<file path="src/rtl/mig_pkg.sv">
// Shared types, constants and the fanin legality rule
// for the MIG truth-table generator.
package mig_pkg;

  localparam int NUM_IN    = 7;
  localparam int NUM_NODES = 6;
  localparam int SELW      = $clog2(1 + NUM_IN + NUM_NODES);
  localparam int NODEW     = $clog2(NUM_NODES + 1);

  localparam logic [SELW-1:0] SEL_CONST0  = '0;
  localparam logic [SELW-1:0] SEL_IN_BASE = SELW'(1);

  typedef enum logic [1:0] {
    IDLE,
    SWEEP,
    DONE
  } state_t;

  typedef struct packed {
    logic [SELW-1:0] sel_a;
    logic [SELW-1:0] sel_b;
    logic [SELW-1:0] sel_c;
    logic [2:0]      inv;
  } node_cfg_t;

  // Node k sees const 0, inputs and nodes below k only;
  // node index NUM_NODES is the output select.
  function automatic logic sel_is_legal(
    input int              node,
    input logic [SELW-1:0] sel
  );
    return int'(sel) <= NUM_IN + node;
  endfunction

endpackage

</file>
<file path="src/rtl/mig_truth_table_gen_node_eval.sv">
// One 3-input majority node over the prefix of the
// signal vector it may legally reference.
module mig_node_eval
  import mig_pkg::*;
#(
  parameter int IDX = 0,
  parameter int W   = NUM_IN + 1
) (
  input  logic [W-1:0] sig_i,
  input  node_cfg_t    cfg_i,
  output logic         out_o
);

  function automatic logic pick(
    input logic [W-1:0]    s,
    input logic [SELW-1:0] sel
  );
    logic v;
    v = 1'b0;
    for (int i = 0; i < W; i++)
      if (int'(sel) == i) v = s[i];
    if (!sel_is_legal(IDX, sel)) v = 1'b0;
    return v;
  endfunction

  logic a, b, c;

  assign a = pick(sig_i, cfg_i.sel_a) ^ cfg_i.inv[0];
  assign b = pick(sig_i, cfg_i.sel_b) ^ cfg_i.inv[1];
  assign c = pick(sig_i, cfg_i.sel_c) ^ cfg_i.inv[2];

  assign out_o = (a & b) | (a & c) | (b & c);

endmodule

</file>
<file path="src/rtl/mig_truth_table_gen.sv">
// Programmable MIG evaluator sweeping all input assignments.
// MIG_COMPL_EN enables fanin/output complement (full MIG).
module mig_truth_table_gen
  import mig_pkg::*;
(
  input  logic                 clk,
  input  logic                 rst_n,
  input  logic                 cfg_we,
  input  logic [NODEW-1:0]     cfg_node,
  input  logic [SELW-1:0]      cfg_sel_a,
  input  logic [SELW-1:0]      cfg_sel_b,
  input  logic [SELW-1:0]      cfg_sel_c,
  input  logic [2:0]           cfg_inv,
  input  logic                 start,
  output logic                 busy,
  output logic                 done,
  output logic                 cfg_err,
  output logic [2**NUM_IN-1:0] tt_out
);

  localparam int TTW   = 2**NUM_IN;
  localparam int FULLW = 1 + NUM_IN + NUM_NODES;

  state_t            state_q, state_d;
  logic [NUM_IN-1:0] cnt_q, cnt_d;
  logic [TTW-1:0]    tt_q, tt_d;
  logic              err_q;

  logic [SELW-1:0] sa_q [NUM_NODES];
  logic [SELW-1:0] sb_q [NUM_NODES];
  logic [SELW-1:0] sc_q [NUM_NODES];
  logic [SELW-1:0] out_sel_q;
  logic            out_inv;
  node_cfg_t       ncfg [NUM_NODES];

  logic wr_node, wr_out, wr_legal, f;
  logic [FULLW-1:0] full;

  assign busy    = (state_q == SWEEP);
  assign done    = (state_q == DONE);
  assign cfg_err = err_q;
  assign tt_out  = tt_q;

  assign wr_node = cfg_we && !busy
                && int'(cfg_node) < NUM_NODES;
  assign wr_out  = cfg_we && !busy
                && int'(cfg_node) == NUM_NODES;

  always_comb begin
    wr_legal = sel_is_legal(int'(cfg_node), cfg_sel_a);
    if (int'(cfg_node) < NUM_NODES)
      wr_legal = wr_legal
              && sel_is_legal(int'(cfg_node), cfg_sel_b)
              && sel_is_legal(int'(cfg_node), cfg_sel_c);
  end

`ifdef MIG_COMPL_EN
  logic [2:0] inv_q [NUM_NODES];
  logic       out_inv_q;

  always_ff @(posedge clk or negedge rst_n) begin
    if (!rst_n) begin
      for (int i = 0; i < NUM_NODES; i++) inv_q[i] <= '0;
      out_inv_q <= 1'b0;
    end else begin
      if (wr_node) inv_q[cfg_node] <= cfg_inv;
      if (wr_out)  out_inv_q <= cfg_inv[0];
    end
  end

  assign out_inv = out_inv_q;

  always_comb
    for (int i = 0; i < NUM_NODES; i++)
      ncfg[i] = '{sa_q[i], sb_q[i], sc_q[i], inv_q[i]};
`else
  logic unused_inv;
  assign unused_inv = ^cfg_inv;
  assign out_inv    = 1'b0;

  always_comb
    for (int i = 0; i < NUM_NODES; i++)
      ncfg[i] = '{sa_q[i], sb_q[i], sc_q[i], 3'b000};
`endif

  always_ff @(posedge clk or negedge rst_n) begin
    if (!rst_n) begin
      for (int i = 0; i < NUM_NODES; i++) begin
        sa_q[i] <= SEL_CONST0;
        sb_q[i] <= SEL_CONST0;
        sc_q[i] <= SEL_CONST0;
      end
      out_sel_q <= SEL_CONST0;
      err_q     <= 1'b0;
    end else begin
      if (wr_node) begin
        sa_q[cfg_node] <= cfg_sel_a;
        sb_q[cfg_node] <= cfg_sel_b;
        sc_q[cfg_node] <= cfg_sel_c;
      end
      if (wr_out) out_sel_q <= cfg_sel_a;
      if ((wr_node || wr_out) && !wr_legal) err_q <= 1'b1;
    end
  end

  // Each stage appends its output to a private copy of the
  // vector so the node chain has no combinational loop.
  for (genvar k = 0; k < NUM_NODES; k++) begin : g_node
    logic [NUM_IN+k:0]   fin;
    logic [NUM_IN+k+1:0] v;
    logic                o;

    if (k == 0) begin : g_first
      assign fin = {cnt_q, 1'b0};
    end else begin : g_rest
      assign fin = g_node[k-1].v;
    end

    mig_node_eval #(
      .IDX (k),
      .W   (NUM_IN + k + 1)
    ) u_eval (
      .sig_i (fin),
      .cfg_i (ncfg[k]),
      .out_o (o)
    );

    assign v = {o, fin};
  end

  assign full = g_node[NUM_NODES-1].v;

  always_comb begin
    f = 1'b0;
    for (int i = 0; i < FULLW; i++)
      if (int'(out_sel_q) == i) f = full[i];
    f = f ^ out_inv;
  end

  always_comb begin
    state_d = state_q;
    cnt_d   = cnt_q;
    tt_d    = tt_q;
    unique case (state_q)
      IDLE: if (start) begin
        state_d = SWEEP;
        cnt_d   = '0;
        tt_d    = '0;
      end
      SWEEP: begin
        tt_d[cnt_q] = f;
        cnt_d       = cnt_q + 1'b1;
        if (&cnt_q) state_d = DONE;
      end
      DONE:    state_d = IDLE;
      default: state_d = IDLE;
    endcase
  end

  always_ff @(posedge clk or negedge rst_n) begin
    if (!rst_n) begin
      state_q <= IDLE;
      cnt_q   <= '0;
      tt_q    <= '0;
    end else begin
      state_q <= state_d;
      cnt_q   <= cnt_d;
      tt_q    <= tt_d;
    end
  end

endmodule

</file>
<file path="config.mk">
export PLATFORM = asap7
export DESIGN_NAME = mig_truth_table_gen
export DESIGN_NICKNAME = d
export VERILOG_FILES = /design/src/rtl/mig_pkg.sv /design/src/rtl/mig_truth_table_gen_node_eval.sv /design/src/rtl/mig_truth_table_gen.sv
export SDC_FILE = /design/constraint.sdc
export NUM_CORES = 1
export LEC_CHECK = 0
export ABC_AREA = 0
export BUFFER_PORTS_ARGS = -buffer_cell BUFx2_ASAP7_75t_R
export CAP_MARGIN = 20
export CORE_AREA = 1.5 1.5 20.6 20.8
export CORNER = TC
export CTS_CLUSTER_SIZE = 28
export DETAILED_ROUTE_END_ITERATION = 10
export DIE_AREA = 0 0 22.1 22.3
export GPL_TIMING_DRIVEN = 1
export PLACE_DENSITY = 0.75
export SLEW_MARGIN = 15
export SYNTH_ARGS = -nofsm -noshare
export SYNTH_HDL_FRONTEND = slang
export SYNTH_SLANG_ARGS = --single-unit
</file>
<file path="constraint.sdc">
# times in ps, capacitances in fF
create_clock -name clk -period 993 [get_ports clk]
set_input_delay 99.3 -clock clk [delete_from_list [all_inputs] [get_ports clk]]
set_output_delay 99.3 -clock clk [all_outputs]
set_load 10 [all_outputs]
</file>
==> results of run 1 <==
[kinds of logic (layout without fill, tap and decap cells)]
family | Yosys count | after routing | synth area share [%]
AND/OR/NAND/NOR | 540 | 540 | 24.4
XOR/XNOR | 1 | 1 | 0.0814
AO/OA/AOI/OAI | 407 | 407 | 23.5
other | 2 | 214 | 0.0444
buffers and inverters | 369 | 441 | 11.0
flip-flops | 213 | 213 | 41.0
[per-layer routing]
| layer | vias to the layer above | part of all wire (%) | routed length [µm] | track usage (%) |
|---|---|---|---|---|
| M7 | - | 0 | 0 | 0 |
| M4 | 165 | 13 | 629 | 2.15 |
| M6 | 0 | 0 | 0 | 0 |
| M1 | 5623 | - | - | - |
| M3 | 1304 | 50 | 2400 | 23.1 |
| M2 | 8622 | 34 | 1610 | 27.4 |
| M5 | 0 | 3.1 | 147 | 2.17 |
[flip-flops by register name, indices dropped and copies added, names as in the netlist]
register   count
cfg_err        1
tt_out       127
out_sel_q      4
ncfg          72
cnt_q          7
state_q        2
[worst max-delay path, cell delays in order (launching register included)]
cell and delay [ps]:
DFFASRHQNx1 114, INVx1 58, AND3x1 29, OR3x1 32, AO22x1 36, OA211x2 46
OR4x1 46, AO21x1 58, AO221x1 54, AO221x1 39, AO32x1 54, AND3x2 32
OA21x2 31, OAI21x1 19, NAND3x1 14, BUFx6f 37, AND5x1 75, AO21x1 21
[stage by stage]
stage	utilization (%)	hold WS (ps)	worst slack, ps	instance area, µm²	total power [W]
2_1_floorplan	-	53.7	344	206	0.000186
3_3_place_gp	57.9	56.5	164	212	0.000194
3_5_place_dp	57.9	56.5	154	212	0.000194
6_report	60.1	15.0	97.1	220	0.000420
4_1_cts	60.0	25.4	148	219	0.000420
5_1_grt	60.1	15.1	106	220	0.000431
[final timing paths]
path	from	end	slack, ps	cells past startpoint
max	cnt_q[3]$_DFFE_PN0P_	tt_out[103]$_DFFE_PN0P_	97	17
min reg2reg	cfg_err$_DFFE_PN0P_	cfg_err$_DFFE_PN0P_	56	1
min in group clk	cfg_sel_a[3]	out_sel_q[3]$_DFFE_PN0P_	33	2
min	rst_n	tt_out[74]$_DFFE_PN0P_	15	2
max in group asynchronous	rst_n	ncfg[64]$_DFFE_PN0P_	797	3
max reg2reg	cnt_q[3]$_DFFE_PN0P_	tt_out[103]$_DFFE_PN0P_	97	17
[area by class of cell]
type | instances | area [µm²]
fillers | 1969 | 146
multi-input cells | 948 | 94.6
flip-flops and latches | 213 | 80.7
repair buffers | 172 | 13.6
inverters | 220 | 9.67
tie cells | 214 | 9.36
clock buffers | 47 | 7.07
well taps | 142 | 4.14
clock inverters | 2 | 0.437
[where the power goes]
| group | internal (W) | switching (W) | total (W) |
|---|---|---|---|
| clock | 0.000134 | 0.0000953 | 0.000229 |
| combinational | 0.00000360 | 0.0000156 | 0.0000193 |
| sequential | 0.000171 | 0 | 0.000171 |
| total | 0.000309 | 0.000111 | 0.000420 |
[layout by cell type, fill, tap and decap left out, types with 5 or more instances in the layout]
cell and count:
BUFx3 19, OR3x1 40, AO21x1 145, OA21x2 19, OR4x1 8, OR2x2 9, OA211x2 71, NAND2x1 159
AO221x1 7, AND4x1 27, INVx1 219, NOR2x1 86, BUFx2 158, BUFx10 5, AND2x2 31, AO32x1 110
TIEHIx1 213, BUFx8 31, DFFASRHQNx1 213, AND3x1 171, AOI211x1 28
[synth_stat cells, drive strengths merged]
| cell | count | area (µm²) |
|---|---|---|
| NAND3 | 1 | 0.160 |
| AO21 | 145 | 12.7 |
| INV | 220 | 9.67 |
| OR5 | 2 | 0.233 |
| OA211 | 71 | 8.28 |
| AO211 | 4 | 0.933 |
| BUF | 149 | 12.0 |
| OA22 | 4 | 0.583 |
| AND3 | 172 | 15.1 |
| AO32 | 110 | 12.8 |
| TIELO | 1 | 0.0437 |
| OA31 | 3 | 0.656 |
| OR3 | 40 | 3.50 |
| OAI21 | 4 | 0.467 |
| AND2 | 31 | 2.71 |
| AOI21 | 1 | 0.117 |
| AO31 | 3 | 0.700 |
| AND4 | 27 | 2.76 |
| XNOR2 | 1 | 0.160 |
| OR2 | 9 | 0.787 |
| AOI221 | 3 | 0.612 |
| TIEHI | 1 | 0.0437 |
| NAND2 | 160 | 14.1 |
| AND5 | 4 | 0.467 |
| AOI211 | 28 | 4.90 |
| NOR2 | 86 | 7.52 |
| DFFASRHQN | 213 | 80.7 |
| OR4 | 8 | 0.816 |
| OAI22 | 2 | 0.292 |
| OA21 | 19 | 1.94 |
| AO22 | 3 | 0.394 |
| AO221 | 7 | 1.02 |
==> qor.csv, run 1 <==
metric,value,unit
status,"finished, violations left",
violations,max-slew violations,
tns,0,ps
cts-resized-gates,0,
nets,1818,
area_delta_synth_final,11.4,%
fin_crit,896,ps
grt_max_degree,128,
drv_cap,0,
start_util,53.9,%
pin_count,153,
leakagePower,182,nW
post-cts-setup-buffers,0,
ir_worst_vdd,0.862,mV
ys_ff_latch,213,
clkTransAtPathRegs,16,ps
insertion_delay,103,ps
ys_warn_count,1,
crit_arrival,992,ps
syn_area,197,µm²
finalCritPeriodShare,90.2,%
path_class,reg2reg,
postCtsHoldBufs,0,
io_buffers,148,
power.density,1910,nW/µm²
cts.root.buffer_cell,BUFx4,
cts_tree,built,
avgSynthCellArea,0.129,µm²
dp_cells,1907,
grt_use_total,11.2,%
grt_overflow_total,0,
fin_skew,7.81,ps
diodes,0,
placement_rows,71,
layout.cells.non_filler,1958,
drt_iter0_drc,462,
worstPathRequired,1089,ps
cp-end-kind,register,
finalSetupViolCount,0,
viasPerCell,8.03,
syn_inst,1532,
cts_buffer_depth,3,
fp.dieH,22.3,µm
rsz0062_at_grt,no,
h-tree-depth,1,
hold_viol,0,
num_vias,15700,
totalWireLength,4790,µm
crit_path_max_fanout,127,
ys_seq_area_share,41.0,%
hold_class,in2async,
cts.sinks,213,
numCtsBuffers,27,
dp_hpwl,3090,µm
drc,0,
coreArea,365,µm²
ant_nets,0,
drive_gt1_share,20.3,%
start_kind,register,
grt_pass1_wl,7290,µm
yosysUniqueCellTypes,39,
max_freq,1120,MHz
die_w,22.1,µm
final-max-slew-violation-count,15,
grt_pass1_vias,13400,
worstMarginPinSlew,326,ps
first_pass_iters,5,
routedWlPerCell,2.44,µm
place.gp.congestion,0.558,
relSlewSlack,-1.78,%
dieArea,493,µm²
Power figures use the tool's default switching activity.
==> inputs of run 2 (changes only) <==
- REMOVE_ABC_BUFFERS: unset -> 1
- SLEW_MARGIN: 15 -> 20
==> run 2 against run 1 <==
Compared with the run above: the flow finishes with violations (negative hold slack); sequential share of layout area rose by 0.19 points; final area decreased by 0.52%; sequential power hardly changed; non-clock buffer count grew 1; routed wire length down 2.4%; critical path type unchanged; clock-buffer cell count shrank 5; maximum frequency rose by 9.2%; via count decreased by 1.1%; highest routed layer unchanged; hold slack worse by 17 ps; combinational power fell by 3%; register-to-register slack better by 75 ps.
==> qor.csv, run 2 (synthesized netlist as in run 1, its figures left out) <==
metric,value,unit
grt_pass1_vias,13400,
place_area,212,µm²
power_frac_seq,42.3,%
status,"finished, violations left",
hold_viol,1,
nets,1819,
rsz0062_at_grt,no,
cts_buffer_depth,3,
placement_rows,71,
cts.root.buffer_cell,BUFx4,
crit_path_max_fanout,31,
fin_crit,820,ps
worstMarginPinSlew,294,ps
grt_pass1_wl,7200,µm
reg2reg_from,cnt_q[3]$_DFFE_PN0P_,
start_util,53.9,%
cts.sinks,213,
dp_cells,1910,
fp.dieH,22.3,µm
clock_power_share,53.0,%
drv_cap,0,
cts_tree,built,
cts-resized-gates,0,
io_buffers,148,
die_w,22.1,µm
numCtsBuffers,27,
final_common_cell,INVx1,
r2r_cells,17,
diodes,0,
post-cts-setup-buffers,0,
clkTransAtPathRegs,15,ps
max_freq,1220,MHz
path_class,reg2reg,
num_vias,15500,
leakagePower,181,nW
grt_overflow_total,0,
combPwrFrac,4.6,%
cp_slowest_cell,DFFASRHQNx1,
cp_top_family,compound AO/OA/AOI/OAI gates,
final-max-slew-violation-count,0,
regToRegSetupSlack,173,ps
place.gp.congestion,0.564,
hold_class,in2async,
layout.cells.non_filler,1953,
p_sw_share,26.3,%
dieArea,493,µm²
insertion_delay,101,ps
fin_util,59.8,%
pin_count,153,
fin_skew,7.31,ps
finalSetupViolCount,0,
drc,0,
relSlewSlack,8.25,%
crit_chain,INVx1 -> AND3x1 -> OR3x1 -> AO22x1 -> OA211x2 -> OR4x1 -> AO21x1 -> AO221x1 -> AO221x1 -> AO32x1 -> AO31x2 -> OR3x1 -> AOI221x1 -> OA211x2 -> NAND2x2 -> BUFx3 -> AO32x1,
final_cell_mix,"INVx1, DFFASRHQNx1, TIEHIx1",
cpPeakStageDelay,113,ps
worstPathRequired,1086,ps
violations,negative hold slack,
grt_max_degree,127,
totalWireLength,4670,µm
start_kind,register,
cp-end-kind,register,
area_delta_synth_final,10.8,%
crit_buf_inv,2,
ant_nets,0,
r2r_end,tt_out[125]$_DFFE_PN0P_,
ir_worst_vdd,0.698,mV
postCtsHoldBufs,0,
fin_area,218,µm²
largest_register_ffs,127,
hold_slack,-2.29,ps
finalCritPeriodShare,82.6,%
drive_gt1_share,20.1,%
drt_iter0_drc,462,
power.density,1860,nW/µm²
first_pass_iters,4,
viasPerCell,7.95,
routedWlPerCell,2.39,µm
p_int,0.000299,W
crit_cells,17,
coreArea,365,µm²
grt_use_total,11.0,%
crit_arrival,914,ps
h-tree-depth,1,
dp_hpwl,3090,µm
switching_power,0.000107,W
-- run 2: changes by cell type in the layout (fill, tap and decap cells not counted), sizes merged --
cell,change
CKINVDC,-1
BUF,-4
-- run 2: stage by stage --
step                total power (W)  worst slack, ps  TNS [ps]  hold WS, ps
global route               0.000416              147         0         11.1
detailed placement         0.000194              187         0         55.4
floorplan                  0.000185            -28.1     -3103         53.7
finish                     0.000406              173         0        -2.29
global placement           0.000194              196         0         55.8
CTS                        0.000406              181         0         15.3
-- run 2: cell type report --
type                    count  area, µm²
repair buffers            173       13.3
tie cells                 214       9.36
fillers                  1946        147
multi-input cells         948       94.6
inverters                 220       9.67
clock inverters             1     0.0729
clock buffers              42       6.53
flip-flops and latches    213       80.7
well taps                 142       4.14
-- run 2: worst max-delay path by stage --
| stage | startpoint | end |
|---|---|---|
| 2_1_floorplan | cnt_q[2]$_DFFE_PN0P_ | tt_out[100]$_DFFE_PN0P_ |
| 3_3_place_gp | cnt_q[3]$_DFFE_PN0P_ | tt_out[127]$_DFFE_PN0P_ |
| 3_5_place_dp | cnt_q[3]$_DFFE_PN0P_ | tt_out[118]$_DFFE_PN0P_ |
| 4_1_cts | cnt_q[3]$_DFFE_PN0P_ | tt_out[107]$_DFFE_PN0P_ |
| 5_1_grt | cnt_q[3]$_DFFE_PN0P_ | tt_out[107]$_DFFE_PN0P_ |
| 6_report | cnt_q[3]$_DFFE_PN0P_ | tt_out[125]$_DFFE_PN0P_ |
-- run 2: metal layers --
layer,vias up,GRT usage (%),wire [µm]
M1,5619,-,-
M2,8541,26.3,1570
M3,1240,23.1,2370
M4,134,2.08,599
M5,0,2.19,136
M6,0,0,0
M7,-,0,0
-- run 2: power by group through the flow --
stage | sequential [W] | combinational [W] | clock (W)
floorplan | 0.000176 | 0.00000886 | 0
global placement | 0.000176 | 0.0000183 | 0
detailed placement | 0.000176 | 0.0000184 | 0
CTS | 0.000172 | 0.0000184 | 0.000216
global route | 0.000171 | 0.0000200 | 0.000225
finish | 0.000172 | 0.0000187 | 0.000215
==> inputs of run 3 (changes only) <==
- CORE_AREA: 1.5 1.5 20.6 20.8 -> 1.5 1.5 20.8 21
- DIE_AREA: 0 0 22.1 22.3 -> 0 0 22.3 22.5
- PLACE_DENSITY: 0.75 -> 0.77
- clock period: 993 -> 670 ps (I/O delays scaled with it)
==> run 3 against run 2 <==
Compared with the run above: the run ends with negative setup slack unresolved; largest cell class unchanged; highest routed layer unchanged; critical endpoint is now tt_out[120]$_DFFE_PN0P_; non-clock buffer count up 53; sequential share of layout area down 1.0 points; largest power group unchanged; setup slack worse by 190 ps.
==> qor.csv, run 3 (synthesized netlist as in run 1, its figures left out) <==
metric,value,unit
status,"finished, violations left",
violations,negative setup slack,
endpoint,tt_out[120]$_DFFE_PN0P_,
nets,1872,
dp_hpwl,3220,µm
p_int,0.000432,W
fin_skew,8.77,ps
crit_arrival,783,ps
worstMarginPinSlew,242,ps
die_w,22.3,µm
clock_power_share,52.0,%
crit_path_max_fanout,38,
m4WireLength,603,µm
drc,0,
pin_count,153,
switching_power,0.000161,W
hold_viol,0,
grt_pass1_vias,13900,
grt_use_total,10.9,%
routedWlPerCell,2.36,µm
cp_common_cell,OA211x2,
layout.cells.non_filler,2010,
h-tree-depth,1,
path_class,reg2reg,
start_kind,register,
drt_iter0_drc,624,
start_util,53.3,%
final_common_cell,INVx1,
cts.sinks,213,
power.density,2640,nW/µm²
r2r_cells,19,
grt_overflow_total,0,
clkTransAtPathRegs,16,ps
cp-end-kind,register,
fp.dieH,22.5,µm
cp_slowest_cell,DFFASRHQNx1,
largest_register_ffs,127,
first_pass_iters,4,
crit_chain,BUFx3 -> NAND2x1 -> OA211x2 -> OR3x1 -> OA211x2 -> OA211x2 -> OR4x1 -> BUFx3 -> AO211x2 -> OA211x2 -> AO211x2 -> AO32x2 -> AO31x2 -> OR3x1 -> AOI221x1 -> OA211x2 -> NAND2x2 -> BUFx12f -> AO32x1,
io_buffers,148,
combPwrFrac,5.1,%
multi_input_comb_area,94.7,µm²
insertion_delay,104,ps
cp_top_family,compound AO/OA/AOI/OAI gates,
crit_buf_inv,3,
reg2reg_from,cnt_q[4]$_DFFE_PN0P_,
fin_crit,691,ps
drv_cap,0,
grt_max_degree,113,
dieArea,502,µm²
ir_worst_vdd,1.28,mV
seqCellArea,80.7,µm²
timing.final.ws_setup,-21.2,ps
worstPathRequired,762,ps
startpoint,cnt_q[4]$_DFFE_PN0P_,
regToRegSetupSlack,-21,ps
placement_rows,71,
ant_nets,0,
cts_buffer_depth,3,
fin_util,60.8,%
crit_cells,19,
area_delta_synth_final,14.1,%
drt-m2-wl,1590,µm
power_frac_seq,42.8,%
relSlewSlack,24.2,%
final_cell_mix,"INVx1, DFFASRHQNx1, TIEHIx1",
final-max-slew-violation-count,0,
num_vias,15800,
max_freq,1450,MHz
hold_class,in2reg,
finalSetupViolCount,118,
coreArea,370,µm²
cts.root.buffer_cell,BUFx4,
place.gp.congestion,0.572,
leakagePower,195,nW
grt_pass1_wl,7340,µm
totalWireLength,4740,µm
fillerInstances,1957,
rsz0062_at_grt,yes,
dp_cells,1946,
r2r_end,tt_out[120]$_DFFE_PN0P_,
drive_gt1_share,22.8,%
viasPerCell,7.84,
diodes,0,
wl_m3,2410,µm
whs_path_depth,2,
numCtsBuffers,27,
cpPeakStageDelay,70,ps
cts_tree,built,
pre_cts_ws,-13.6,ps
finalCritPeriodShare,103,%
tns,-1379,ps
p_sw_share,27.1,%
[run 3: power by group through the flow]
stage          Sequential [W]  Clock (W)  Combinational (W)
2_1_floorplan        0.000260          0          0.0000131
3_3_place_gp         0.000260          0          0.0000272
3_5_place_dp         0.000260          0          0.0000273
4_1_cts              0.000254   0.000310          0.0000280
5_1_grt              0.000254   0.000324          0.0000325
6_report             0.000254   0.000308          0.0000305
[run 3: cell type report]
class | count | area share [%]
tap | 142 | 1.84
clock inverter | 2 | 0.0843
inverter | 220 | 4.30
sequential | 213 | 35.9
clock buffer | 45 | 2.78
timing repair buffer | 226 | 8.81
multi-input combinational | 948 | 42.1
tie | 214 | 4.16
[run 3: worst min-delay path by stage]
stage                              startpoint                  endpoint  slack (ps)
after floorplan                         rst_n       cfg_err$_DFFE_PN0P_          46
after global placement    cfg_err$_DFFE_PN0P_       cfg_err$_DFFE_PN0P_          56
after detailed placement  cfg_err$_DFFE_PN0P_       cfg_err$_DFFE_PN0P_          56
after CTS                        cfg_sel_b[0]      ncfg[82]$_DFFE_PN0P_         0.6
after global routing             cfg_sel_a[0]  out_sel_q[0]$_DFFE_PN0P_         0.3
final                            cfg_sel_a[1]      ncfg[42]$_DFFE_PN0P_           7
[run 3: layer usage]
layer | up-vias | part of all wire [%] | global-route usage (%)
M7 | - | 0 | 0
M6 | 0 | 0 | 0
M5 | 0 | 2.8 | 1.77
M4 | 140 | 13 | 2.22
M3 | 1251 | 51 | 23.3
M2 | 8640 | 34 | 25.8
M1 | 5729 | - | -
[run 3: through the flow]
stage	hold WS, ps	power (W)	area (µm²)
floorplan	45.8	0.000274	194
global placement	56.0	0.000288	216
detailed placement	55.6	0.000288	216
CTS	0.566	0.000593	223
global route	0.258	0.000611	225
finish	6.79	0.000593	225
[run 3: what timing repair did]
| action | in CTS | in global routing |
|---|---|---|
| pin swaps | 0 | 10 |
| resized for setup | 5 | 7 |
| hold buffers | 7 | 4 |
| cloned | 0 | 1 |
| hold endpoints to repair | 26 | 47 |
| setup buffers | 0 | 3 |
| endpoints found under the setup margin | 115 | 126 |
[run 3: worst register-to-register path, stage delays in order (launching register included)]
cell and delay [ps]:
DFFASRHQNx1 70, BUFx3 30, NAND2x1 10, OA211x2 36, OR3x1 29, OA211x2 41
OA211x2 37, OR4x1 49, BUFx3 25, AO211x2 27, OA211x2 39, AO211x2 25
AO32x2 47, AO31x2 29, OR3x1 36, AOI221x1 21, OA211x2 34, NAND2x2 21
BUFx12f 29, AO32x1 47
